===== config.mk =====
export PLATFORM = ihp-sg13g2
export DESIGN_NAME = dma_priority_arbiter
export DESIGN_NICKNAME = d
export VERILOG_FILES = /design/src/rtl/dma_priority_arbiter.sv
export SDC_FILE = /design/constraint.sdc
export NUM_CORES = 1
export LEC_CHECK = 0
export BUFFER_PORTS_ARGS = -buffer_cell sg13g2_buf_2
export CORE_MARGIN = 20
export CORE_UTILIZATION = 42
export DETAILED_ROUTE_END_ITERATION = 10
export PLACE_DENSITY = 0.71
export SYNTH_ARGS = -nofsm -noshare
export SYNTH_HDL_FRONTEND = slang
export SYNTH_SLANG_ARGS = --single-unit

===== constraint.sdc =====
create_clock -name CLK -period 2.6 [get_ports CLK]
set_clock_uncertainty 0.2 [all_clocks]
set_input_delay 0.26 -clock CLK [delete_from_list [all_inputs] [get_ports CLK]]
set_output_delay 0.26 -clock CLK [all_outputs]
set_load 0.03 [all_outputs]

===== src/rtl/dma_priority_arbiter.sv =====
// dma_priority_arbiter
//
// Purpose:
//   Four-channel DMA request arbiter. Raw DREQ lines are polarity-corrected
//   and registered once. They are then combined with the mask register and the
//   software request register to form the effective request vector. A small
//   FSM (IDLE -> GRANTED -> RELEASE -> IDLE) picks one winner and holds the
//   grant until timing control pulses svcDone. It then spends exactly one
//   cycle with every grant output low before it arbitrates again.
//
//   Priority is fixed (channel 0 highest) by default. When the macro
//   DMA_ROTATING_PRIORITY_EN is defined, a rotation pointer register is built.
//   In that build, rotatingPri = 1 makes channel ptr the highest priority, and
//   each completed service moves ptr to grantChan + 1.
//
// Handshake:
//   A grant is a level, not a pulse. grantValid and exactly one VALID_DREQn
//   rise together and stay high until the cycle after svcDone is sampled high
//   in GRANTED. svcDone (with an optional tcPulse) is a single-cycle strobe
//   and is ignored in any other state.
//
// Ports:
//   CLK, RESET                    clock, asynchronous active-high reset
//   DREQ[3:0], dreqActiveLow      raw channel requests and their polarity
//   rotatingPri                   1 = rotating priority (rotation build only)
//   ctrlDisable                   1 = no new grants from IDLE
//   maskWr / maskData             write all four mask bits
//   maskSingleWr / maskSingleData {set, chan[1:0]} set/clear one mask bit
//   swReqWr / swReqData           {set, chan[1:0]} set/clear one software request
//   svcDone, tcPulse              end of service, terminal count
//   autoInit[3:0]                 per-channel autoinitialize (no auto-mask on TC)
//   VALID_DREQ0..3                one-hot grant to timing control
//   grantChan, grantValid         encoded grant
//   maskReg, reqReg, reqStatus    mask, software requests, pending requests
//   dbgState                      current FSM state (0 IDLE, 1 GRANTED, 2 RELEASE)
//
// Configuration macro: DMA_ROTATING_PRIORITY_EN

module dma_priority_arbiter (
    input  logic       CLK,
    input  logic       RESET,
    input  logic [3:0] DREQ,
    input  logic       dreqActiveLow,
    input  logic       rotatingPri,
    input  logic       ctrlDisable,
    input  logic       maskWr,
    input  logic [3:0] maskData,
    input  logic       maskSingleWr,
    input  logic [2:0] maskSingleData,
    input  logic       swReqWr,
    input  logic [2:0] swReqData,
    input  logic       svcDone,
    input  logic       tcPulse,
    input  logic [3:0] autoInit,
    output logic       VALID_DREQ0,
    output logic       VALID_DREQ1,
    output logic       VALID_DREQ2,
    output logic       VALID_DREQ3,
    output logic [1:0] grantChan,
    output logic       grantValid,
    output logic [3:0] maskReg,
    output logic [3:0] reqReg,
    output logic [3:0] reqStatus,
    output logic [1:0] dbgState
);

    typedef enum logic [1:0] {
        IDLE    = 2'd0,
        GRANTED = 2'd1,
        RELEASE = 2'd2
    } arbState_t;

    arbState_t  state;
    logic [3:0] dreqSync;
    logic [3:0] grantOneHot;
    logic [3:0] effReq;
    logic [1:0] priStart;
    logic [1:0] winner;
    logic       anyReq;
    logic       svcHit;
    logic       tcHit;
    logic [3:0] maskNext;
    logic [3:0] reqNext;

    // ------------------------------------------------------------------
    // Request sampling and status
    // ------------------------------------------------------------------
    always_ff @(posedge CLK or posedge RESET) begin
        if (RESET) begin
            dreqSync <= 4'h0;
        end else begin
            dreqSync <= dreqActiveLow ? ~DREQ : DREQ;
        end
    end

    // Software requests bypass the mask on purpose: the CPU asked for the
    // transfer explicitly.
    assign effReq    = (dreqSync & ~maskReg) | reqReg;
    assign anyReq    = |effReq;
    assign reqStatus = dreqSync | reqReg;

    // ------------------------------------------------------------------
    // Priority start point
    // ------------------------------------------------------------------
`ifdef DMA_ROTATING_PRIORITY_EN
    logic [1:0] ptr;

    always_ff @(posedge CLK or posedge RESET) begin
        if (RESET) begin
            ptr <= 2'd0;
        end else if (svcHit) begin
            ptr <= grantChan + 2'd1;
        end
    end

    assign priStart = rotatingPri ? ptr : 2'd0;
`else
    // Fixed priority only. rotatingPri is accepted on the port but has no
    // effect in this build.
    logic unusedRotatingPri;
    assign unusedRotatingPri = rotatingPri;
    assign priStart          = 2'd0;
`endif

    // Walk from lowest to highest priority so that the last match, which is
    // the highest-priority pending channel, is the one that sticks.
    always_comb begin
        logic [1:0] idx;
        winner = 2'd0;
        idx    = 2'd0;
        for (int i = 3; i >= 0; i--) begin
            idx = priStart + 2'(i);
            if (effReq[idx]) begin
                winner = idx;
            end
        end
    end

    // ------------------------------------------------------------------
    // Mask and software request registers
    // ------------------------------------------------------------------
    assign svcHit = (state == GRANTED) && svcDone;
    assign tcHit  = svcHit && tcPulse;

    // Apply the terminal-count update first, then the CPU writes. Any CPU
    // write therefore overrides a TC update to the same bit. The single-bit
    // mask write comes after the write-all so that it lands on top.
    always_comb begin
        maskNext = maskReg;
        if (tcHit && !autoInit[grantChan]) begin
            maskNext[grantChan] = 1'b1;
        end
        if (maskWr) begin
            maskNext = maskData;
        end
        if (maskSingleWr) begin
            maskNext[maskSingleData[1:0]] = maskSingleData[2];
        end
    end

    always_comb begin
        reqNext = reqReg;
        if (tcHit) begin
            reqNext[grantChan] = 1'b0;
        end
        if (swReqWr) begin
            reqNext[swReqData[1:0]] = swReqData[2];
        end
    end

    always_ff @(posedge CLK or posedge RESET) begin
        if (RESET) begin
            maskReg <= 4'hF;
            reqReg  <= 4'h0;
        end else begin
            maskReg <= maskNext;
            reqReg  <= reqNext;
        end
    end

    // ------------------------------------------------------------------
    // Grant FSM with registered grant outputs
    // ------------------------------------------------------------------
    always_ff @(posedge CLK or posedge RESET) begin
        if (RESET) begin
            state       <= IDLE;
            grantValid  <= 1'b0;
            grantChan   <= 2'd0;
            grantOneHot <= 4'h0;
        end else begin
            case (state)
                IDLE: begin
                    if (!ctrlDisable && anyReq) begin
                        state       <= GRANTED;
                        grantValid  <= 1'b1;
                        grantChan   <= winner;
                        grantOneHot <= 4'b0001 << winner;
                    end
                end
                GRANTED: begin
                    // The grant is held against every input except svcDone.
                    if (svcDone) begin
                        state       <= RELEASE;
                        grantValid  <= 1'b0;
                        grantChan   <= 2'd0;
                        grantOneHot <= 4'h0;
                    end
                end
                RELEASE: begin
                    state <= IDLE;
                end
                default: begin
                    state       <= IDLE;
                    grantValid  <= 1'b0;
                    grantChan   <= 2'd0;
                    grantOneHot <= 4'h0;
                end
            endcase
        end
    end

    assign VALID_DREQ0 = grantOneHot[0];
    assign VALID_DREQ1 = grantOneHot[1];
    assign VALID_DREQ2 = grantOneHot[2];
    assign VALID_DREQ3 = grantOneHot[3];
    assign dbgState    = state;

endmodule


Word-level counts from Yosys, hierarchy flattened
Cells that the tools add are included.
W data, S select, Z words.

cells by class
  $lt $le $gt $ge = 6
  eq/ne operators = 4
  shift-type cells = 1
  multiplexer cells = 32
  bitwise operators = 9
  reduce and logical (&&, ||, !) cells = 13

operators with widths
  operator               number
  $mux W4                8
  $mux W2                8
  $not A4 Y4             3
  $or A4 B4 Y4           3
  $pmux W4 S3            1
  $lt A2 B3 Y1 const B   3
  $and A4 B4 Y4          2
  $bwmux W4              2
  $logic_and A1 B1 Y1    7
  $demux W1 S2           3
  $ge A2 B1 Y1 const B   3
  $mux W1                6
  $pmux W2 S3            1
  $ne A2 B2 Y1 const B   2
  $pmux W2 S2            1
  $reduce_or A4 Y1       1
  $shl A1 B2 Y4 const A  1
  $pmux W1 S3            1
  $reduce_and A3 Y1      1
  $bmux W1 S2            1
  $eq A2 B1 Y1 const B   1
  $eq A2 B2 Y1 const B   1
  $logic_not A1 Y1       2
  $logic_not A2 Y1       1
  2 further kinds        2

storage, ports and cells
  flip-flop bits (word level) = 21
  input bits = 28
  output and inout port bits = 21
  logic and storage cells = 72

Longest topological paths before layout
Gate-level depths: netlist (run 1).

  depth after elaboration = 10
  depth in mapped cells = 5
  depth with buffers taken out = 5

Worst setup path before layout (run 1)
No wires, ideal clock.

  path type = reg2reg
  start = register state[0] (netlist: dbgState[0])
  end = register maskReg[3]
  data arrival time = 854 ps
  path slack = 1418 ps
  stages on the path, launching flop included = 6
  path buffers = 0
  cells stage by stage = dfrbpq_1 -> nor2b_1 -> and4_1 -> nand2_1 -> o21ai_1 -> a22oi_1

on the way
  word-level cells in the longest chain between the ends = 8

RTL lines
  item                      line  source
  start: declaration        73    arbState_t state;
  start signal: assignment  186   state <= IDLE;
  start signal: assignment  194   state <= GRANTED;
  start signal: assignment  203   state <= RELEASE;
  $eq A2 B1 Y1 (*)          142   assign svcHit = (state == GRANTED) && svcDone;
  $logic_and A1 B1 Y1 (*)   142
  $logic_and A1 B1 Y1 (*)   143   assign tcHit = svcHit && tcPulse;
  $logic_and A1 B1 Y1 (*)   150   if (tcHit && !autoInit[grantChan]) begin
  $mux W4 (*)               150
  $mux W4 (*)               153   if (maskWr) begin
  $bwmux W4                 157   maskNext[maskSingleData[1:0]] = maskSingleData[2];
  $mux W4 (*)               156   if (maskSingleWr) begin
  end signal: assignment    176   maskReg <= maskNext;
  end: declaration          61    output logic [3:0] maskReg,

Every way passes the cells marked *; elsewhere a longest branch is shown, timed or not.
A chain may end at the register's enable or synchronous reset.

Final worst setup path (run 1)
  start = input ctrlDisable
  end = register grantOneHot[3]

on the way
  word-level cells in the longest chain between the ends = 4

RTL lines
  item                                line  source
  start: declaration                  45    input logic ctrlDisable,
  $logic_not A1 Y1                    193   if (!ctrlDisable && anyReq) begin
  $logic_and A1 B1 Y1                 193
  $ne A2 B2 Y1 (no source line)       --
  $reduce_and A3 Y1 (no source line)  --
  end signal: assignment              197   grantOneHot <= 4'b0001 << winner;
  end: declaration                    75    logic [3:0] grantOneHot;

Every way passes these cells.

==> run summary, run 1 <==
status - complete, no violations
gpl congestion - 0.5282
Worst Max-Slew Pin Slew - 0.2270 ns
Pint - 0.6955 mW
vias in the first global route - 1,109
Sw Share - 28.90%
Post-route DRC - 0
max-fanout violation count - 0
first-pass GRT wire length - 6912 microns
Final ANT Viol Nets - 0
GRT Residual Overflow - 0
layout filler cell count - 257
critical path data arrival time - 1.24 ns
Period minus WS final - 1.361 ns
final setup vio count - 0
Pleak - 125.5 nW
die footprint - 11,740 sq um
final instance area - 2547 sq um
period utilization - 52.35%
Buffers on Ports - 47
Synth Register Bits - 21
cell taking the most area after synthesis - dfrbpq_1
Synth-to-Final Area Change - 29.76%
post-DP HPWL - 3669 microns
Final Hold Fails - 0
Slew Limit Fails - 0
cell count after synthesis - 119
Avg Inst Size Synth - 16.50 sq um
unrepaired setup endpoints after global routing - false
synthesized area - 1963 sq um
Seq pwr share - 58.4%
Hold Path Class - primary input to flop
CTS max path bufs - 2
Initial Util - 44.82%
setup bufs post-CTS - 0
cells along the critical path - dlygate4sd3_1, buf_2, nor3_1, a21oi_1, nor3_1, a21o_1
die height - 108.4 microns
max-cap violations - 0
Worst Setup Path Type - primary input to flop
Worst Setup Start Kind - primary input
tightest hold margin - 0.02545 ns
GRT Overall Usage - 5.296%
Switch Pwr - 0.2828 mW
Clock Sinks - 21
Clock Latency Late Sink - 0.19 ns
share of cells above drive strength 1 - 30.94%
CP max-delay cell - dlygate4sd3_1
crit path max fanout - 4
Final Net Count - 208
initial drt markers - 39
Critical Path Max Stage Delay - 0.36 ns
post-synthesis sequential area ratio - 52.41%
TritonCTS buffer count - 5
via count - 1,000
FF/Latch Area - 1029 sq um
Post-DP Area - 2404 sq um
CTS clk-pin slew, worst paths - 0.07 ns
combinational share of power - 30.4%
CP required - 2.48 ns
syn_nets - 147
Ports - 49
Core Area - 4380 sq um
max_slew headroom - 90.95%
final non-filler cell total - 181
setup_tns - 0 ns
TritonCTS clock tree - built
Synth top area share - 52.41%
# rows - 17
Antenna diodes - 0
Ys Warns - 1
Die Span X - 108.4 microns
Peak supply drop - 0.003664 V
ranking of synthesized cells by area - dfrbpq_1 (52%), o21ai_1 (6.5%), nand2_1 (4.4%)
Top Family by Delay on Critical Path - buffers and inverters
area taken by multi-input logic gates - 863.7 sq um
worst path buffer plus inverter count - 2
Well Taps - 0
First-pass DRT Iterations - 4
CP Capture Type - flop
total power draw - 0.9784 mW
initial antenna violation count - 0
Power Dens Cells - 384.1 nW/um^2
largest net degree at the start of global routing - 9
# placed instances - 168
FMAX - 734.7 MHz
unique cell type count in the Yosys netlist - 21
Max H-tree Level - 2
clock power share - 11.2%
Via density - 5.525
Root Buffer - buf_2
final WL - 4309 microns
Wirelength per Cell - 23.81 microns
CP dominant cell by count - nor3_1
[worst paths after layout]
kind,startpoint,to,slack (ns),depth (start not counted)
max reg2reg,reqReg[0],grantOneHot[3],1.38,5
min,swReqData[2],reqReg[0],0.03,3
max in group asynchronous,RESET,reqReg[3],1.72,3
min in group asynchronous,RESET,dreqSync[0],0.18,2
max,ctrlDisable,grantOneHot[3],1.24,6
min reg2reg,grantValid,grantValid,0.11,2
[stage by stage]
step           setup slack, ns  utilization, %
6_report                 1.239           58.16
3_3_place_gp             1.419           54.89
4_1_cts                  1.273           58.16
2_1_floorplan            1.418               -
5_1_grt                  1.228           58.16
3_5_place_dp             1.401           54.89
[what timing repair did]
action | in CTS | in global routing
resized for setup | 0 | 0
hold buffers | 5 | 0
hold endpoints to repair | 5 | 0
endpoints found under the setup margin | 0 | 0
[cell type report]
type / instances / area share, %
repair buffers: 54 / 20.51
clock buffers: 5 / 1.781
clock inverters: 3 / 0.6410
multi-input cells: 85 / 33.90
flip-flops and latches: 21 / 40.38
inverters: 13 / 2.778
[worst register-to-register path, stage delays in order, from the launching register on]
cell and delay [ns]:
dfrbpq_1 0.23, a21oi_2 0.10, nand4_1 0.20, a21oi_1 0.19
nor3_1 0.08, a21o_1 0.11
[registers in the layout, indices dropped and copies added, names as in the netlist]
name and flops:
grantValid 1, grantOneHot 4, dreqSync 4, maskReg 4, reqReg 4, dbgState 2, grantChan 2
[synth_stat cells]
library cell,number
nand2_1,12
dfrbpq_1,21
nand3_1,5
a21o_2,1
or2_1,4
o21ai_1,14
nor2b_1,6
mux2_1,4
inv_1,13
and2_1,4
nor2_1,4
and4_1,3
a21oi_2,3
a21oi_1,2
nand4_1,2
a21o_1,2
a22oi_1,4
nand3b_1,2
nor3_1,5
nand2b_1,4
xor2_1,4
[placed cells by master (no fill, tap or decap), types with 3 or more instances in the layout]
master	netlist	layout
nand3_1	5	5
mux2_1	4	4
xor2_1	4	4
o21ai_1	14	14
dlygate4sd3_1	0	5
inv_1	13	16
dfrbpq_1	21	21
a22oi_1	4	4
and2_1	4	4
and4_1	3	3
nand2_1	12	12
nor3_1	5	5
a21oi_2	3	3
or2_1	4	4
nor2_1	4	4
nor2b_1	6	6
nand2b_1	4	4
buf_2	0	52
[power by group through the flow]
stage	logic, mW	clock network, mW	registers, mW
after floorplan	0.138	0	0.625
after global placement	0.290	0	0.577
after detailed placement	0.296	0	0.579
after CTS	0.301	0.115	0.572
after global routing	0.326	0.127	0.578
final	0.297	0.110	0.571
[layer usage]
metal / global-route usage [%] / routed length, microns
Metal5: 0 / 0
Metal4: 0 / 70
Metal3: 8.248 / 1950
Metal2: 13.63 / 2288
[cell families (layout without fill, tap and decap cells)]
kind of cell / after synthesis / in the layout / synth area share [%]
and+or+nand+nor: 51 / 51 / 23.48
AOI/OAI and AO/OA: 26 / 26 / 13.86
DFF: 21 / 21 / 52.41
buffers and inverters: 13 / 75 / 3.605
xor gates and xnor gates: 4 / 4 / 2.958
muxes: 4 / 4 / 3.697
Note: power is estimated with default switching activity, not from simulation.
==> run 2, diff against run 1 <==
Clock period 2.6 ns to 1.3 ns, I/O delays scaled along.
==> run summary, run 2 (same netlist as run 1, synthesis figures left out) <==
final non-filler cell total - 208
CP max-delay cell - dlygate4sd3_1
post-DP HPWL - 3512 microns
GRT Overall Usage - 6.015%
Peak supply drop - 0.004181 V
Critical Path Max Stage Delay - 0.41 ns
die height - 108.4 microns
# rows - 17
routing usage on Metal4 - 0%
First-pass DRT Iterations - 4
WP depth - 5
Antenna diodes - 0
Initial Util - 44.82%
share of cells above drive strength 1 - 28.37%
GRT Residual Overflow - 0
Final ANT Viol Nets - 0
initial antenna violation count - 0
critical path data arrival time - 1.16 ns
max-fanout violation count - 0
CP required - 1.18 ns
Power Dens Cells - 678.6 nW/um^2
Hold Path Class - primary input to flop
layout filler cell count - 221
largest net degree at the start of global routing - 9
worst-case reg-to-reg path depth - 4
max-cap violations - 0
FMAX - 781.3 MHz
Final Net Count - 235
area taken by multi-input logic gates - 872.7 sq um
Hold Path Cell Cnt - 4
TritonCTS buffer count - 5
Ports - 49
final WL - 5159 microns
Metal3 usage - 9.088%
final setup vio count - 0
setup_tns - 0 ns
worst path buffer plus inverter count - 3
crit path max fanout - 5
Top Family by Delay on Critical Path - buffers and inverters
Worst Setup Start Kind - primary input
Well Taps - 0
Clock Sinks - 21
most frequent cells in the layout - buf_2 (51), dlygate4sd3_1 (28), dfrbpq_1 (20)
Synth-to-Final Area Change - 52.40%
initial drt markers - 88
Buffers on Ports - 47
Worst Setup Path Type - primary input to flop
gpl congestion - 0.5283
CP Capture Type - flop
Root Buffer - buf_2
Core Area - 4380 sq um
period utilization - 98.45%
Final Hold Fails - 0
Clock Latency Late Sink - 0.20 ns
cells along the critical path - dlygate4sd3_1, buf_8, a22oi_1, dlygate4sd3_1, a22oi_1
# placed instances - 168
via count - 1,140
max_slew headroom - 90.66%
Post-route DRC - 0
die footprint - 11,740 sq um
Wirelength per Cell - 24.80 microns
tightest hold margin - 0.01268 ns
Period minus WS final - 1.280 ns
Metal2 GRT Util - 15.86%
commonest non-fill, non-tap cell in the layout - buf_2
Die Span X - 108.4 microns
FF/Latch Area - 1031 sq um
vias in the first global route - 1,176
first-pass GRT wire length - 7740 microns
CTS clk-pin slew, worst paths - 0.07 ns
Util after Layout - 68.31%
total power draw - 2.030 mW
CTS max path bufs - 2
Via density - 5.481
Worst Max-Slew Pin Slew - 0.2342 ns
TritonCTS clock tree - built
Pleak - 108.8 nW
Max H-tree Level - 2
Slew Limit Fails - 0
status - complete, no violations
busiest layer in global routing - Metal2
run 2: per-stage QoR:
stage	cell area [sq um]	worst slack, ns
2_1_floorplan	1963	0.1185
3_3_place_gp	2404	0.1291
3_5_place_dp	2404	0.1200
4_1_cts	2939	0.01866
5_1_grt	2992	-0.01487
6_report	2992	0.02013
run 2: worst paths after layout:
| check | slack, ns | start | to |
|---|---|---|---|
| min | 0.01 | maskSingleData[1] | maskReg[1] |
| max | 0.02 | maskWr | maskReg[3] |
| min in group asynchronous | 0.06 | RESET | dreqSync[0] |
| min reg2reg | 0.10 | grantOneHot[0] | grantOneHot[0] |
| max reg2reg | 0.05 | reqReg[2] | grantOneHot[2] |
| max in group asynchronous | 0.54 | RESET | reqReg[3] |
run 2: power breakdown:
group / total [mW] / switching, mW / internal [mW]
combinational: 0.663 / 0.365 / 0.298
sequential: 1.15 / 0.0806 / 1.07
clock: 0.221 / 0.138 / 0.0837
run 2: worst register-to-register path, delay by kind of cell, from the launching register on:
kind,cells,stage delay [ns]
flip-flops,1,0.22
multiplexers,1,0.14
AND/OR/NAND/NOR,1,0.23
AO/OA/AOI/OAI,2,0.33
run 2: cell type report:
cell class              count  share of cell area [%]
flip-flops and latches     21                   34.45
repair buffers             81                   31.96
multi-input cells          85                   29.17
inverters                  13                   2.365
clock buffers               5                   1.516
clock inverters             3                  0.5458
run 2: repair_timing:
item | 4_1_cts | 5_1_grt
setup buffers | 0 | 2
gates resized for setup | 0 | 7
hold buffers | 29 | 2
hold endpoints to repair | 16 | 1
endpoints found under the setup margin | 0 | 6
run 2: routing by layer:
layer   wire (microns)  vias up
Metal1               -      598
Metal2            2876      502
Metal3            2072       40
Metal4             210        0
Metal5               0        -
==> run 3, diff against run 2 <==
Settings changed: ABC_AREA set to 1, PLACE_DENSITY 0.71 to 0.69.
==> run summary, run 3 <==
Post-route DRC - 0
top cells by count, synth - nand2_1 (45), inv_1 (22), dfrbpq_1 (21), nand3_1 (21)
Via density - 5.163
max-fanout violation count - 0
Final ANT Viol Nets - 0
post-synthesis sequential area ratio - 46.51%
Buffers on Ports - 47
Pint - 1.571 mW
die footprint - 12,670 sq um
Wirelength per Cell - 20.80 microns
unique cell type count in the Yosys netlist - 17
Max H-tree Level - 2
Util after Layout - 65.74%
total power draw - 2.313 mW
post-synthesis xor/xnor area fraction - 2.625%
post-synthesis mux area share - 0%
Synth top area share - 46.51%
WL Metal2 - 3097 microns
GRT Overall Usage - 5.974%
clock power share - 12.6%
Hold Crit Start - ctrlDisable
largest family of logic cells by synthesized area - simple AND/OR/NAND/NOR gates
combinational share of power - 36.2%
crit path max fanout - 3
TritonCTS buffer count - 5
Avg Inst Size Synth - 13.40 sq um
Pleak - 125.5 nW
Crit. Startpoint - swReqData[0]
ranking of synthesized cells by area - dfrbpq_1 (47%), nand2_1 (15%), nand3_1 (8.6%)
initial antenna violation count - 0
Sw Share - 32.08%
Hold Path Class - primary input to flop
failing checks - negative setup slack
final setup vio count - 1
final WL - 5220 microns
Peak supply drop - 0.008379 V
via count - 1,296
critical path data arrival time - 1.17 ns
share of cells above drive strength 1 - 28.69%
Die Span X - 112.6 microns
first-pass GRT wire length - 8265 microns
Ports - 49
Well Taps - 0
Ys Warns - 1
most frequent cell after synthesis - nand2_1
Synth Register Bits - 21
max-cap violations - 0
dominant synthesized flop cell - dfrbpq_1
layout filler cell count - 265
Core Area - 4899 sq um
Worst Setup Path Type - primary input to flop
RR Startpoint - reqReg[1]
TritonCTS clock tree - built
Period minus WS final - 1.305 ns
commonest non-fill, non-tap cell in the layout - buf_2
Clock Sinks - 21
Metal4 WL post-DR - 82 microns
initial drt markers - 50
Seq pwr share - 51.2%
Slew Limit Fails - 0
Final Net Count - 278
Power Dens Cells - 718.2 nW/um^2
period utilization - 100.4%
top layer in use - Metal5
Final WS setup - -0.005367 ns
FMAX - 766.1 MHz
cell taking the most area after synthesis - dfrbpq_1
CTS clk-pin slew, worst paths - 0.04 ns
cell count after synthesis - 165
Final Hold Fails - 0
post-DP HPWL - 3943 microns
max_slew headroom - 90.09%
gpl congestion - 0.5435
Synth-to-Final Area Change - 45.61%
Clock Latency Late Sink - 0.19 ns
GRT Residual Overflow - 0
CP required - 1.16 ns
wire length on Metal3 - 2035 microns
die height - 112.6 microns
synthesized area - 2212 sq um
Antenna diodes - 0
CTS max path bufs - 2
Worst Max-Slew Pin Slew - 0.2484 ns
First-pass DRT Iterations - 4
syn_nets - 193
Switch Pwr - 0.7420 mW
vias in the first global route - 1,317
Initial Util - 45.15%
post-synthesis simple-gate area fraction - 39.13%
Root Buffer - buf_4
# rows - 18
complex-gate fraction of the synthesized area - 4.512%
most frequent cells in the layout - buf_2 (46), nand2_1 (44), dlygate4sd3_1 (28)
Worst Setup Start Kind - primary input
status - finished, violations left
CP Capture Type - flop
largest net degree at the start of global routing - 9
==> run 3: cell types whose count changed in the layout (fill, tap and decap cells not counted), moves of 5 or more <==
cell     before  now
inv_1        16   25
o21ai_1      14    4
nand2_2       0   10
nand3_1       5   21
buf_4         0    6
buf_2        51   46
nor2b_1       5    0
nand2_1      12   44
a21oi_1       1    7
==> run 3: final cells by class <==
class                   count  area, sq um  area share (%)
repair buffers             78        910.8           28.28
flip-flops and latches     21         1031           32.00
clock inverters             3        16.33          0.5070
multi-input cells         118         1031           32.00
inverters                  26        159.7           4.958
clock buffers               5        72.58           2.254
==> run 3: metrics by stage <==
stage / setup WS [ns] / area [sq um] / setup TNS [ns] / hold WS [ns] / cells
detailed placement: 0.09461 / 2667 / 0 / 0.07065 / 215
finish: -0.005367 / 3221 / -0.005367 / 0.06005 / 251
floorplan: 0.1403 / 2212 / 0 / 0.003192 / 165
global route: -0.01279 / 3221 / -0.01279 / 0.07121 / 251
global placement: 0.1332 / 2667 / 0 / 0.06903 / 215
CTS: 0.02429 / 3213 / 0 / 0.03341 / 251
==> run 3: final timing paths <==
check	end	slack, ns	cells after the start
min in group asynchronous	dreqSync[1]	0.07	2
min reg2reg	grantValid	0.09	2
max	reqReg[1]	-0.005	5
max in group asynchronous	maskReg[2]	0.51	3
max reg2reg	grantOneHot[0]	0.10	10
min	grantChan[0]	0.06	6
==> run 3: critical path: stages <==
cell	delay [ns]
dlygate4sd3_1	0.35
buf_2	0.09
nand3_1	0.10
dlygate4sd3_1	0.41
o21ai_1	0.08
==> run 3: metal layers <==
layer / vias to the layer above / track usage (%)
Metal5: - / 0
Metal4: 2 / 0
Metal3: 18 / 8.338
Metal2: 572 / 16.67
Metal1: 704 / -
==> run 3: cell families after synthesis <==
group / count (synthesis)
AND/OR/NAND/NOR: 103
buffers and inverters: 26
AO/OA/AOI/OAI: 11
XOR/XNOR: 4
flip-flops: 21
==> run 3: power groups by stage <==
stage                     combinational [mW]  clock [mW]  sequential [mW]
after floorplan                        0.388           0             1.30
after global placement                 0.761           0             1.19
after detailed placement               0.776           0             1.20
after CTS                              0.836       0.305             1.19
after global routing                   0.922       0.327             1.20
final                                  0.837       0.292             1.18
==> run 3: what timing repair did <==
item,CTS,global route
hold buffers,28,1
setup endpoints to repair,0,7
setup buffers,0,1
hold endpoints to repair,14,1
gates resized for setup,0,3
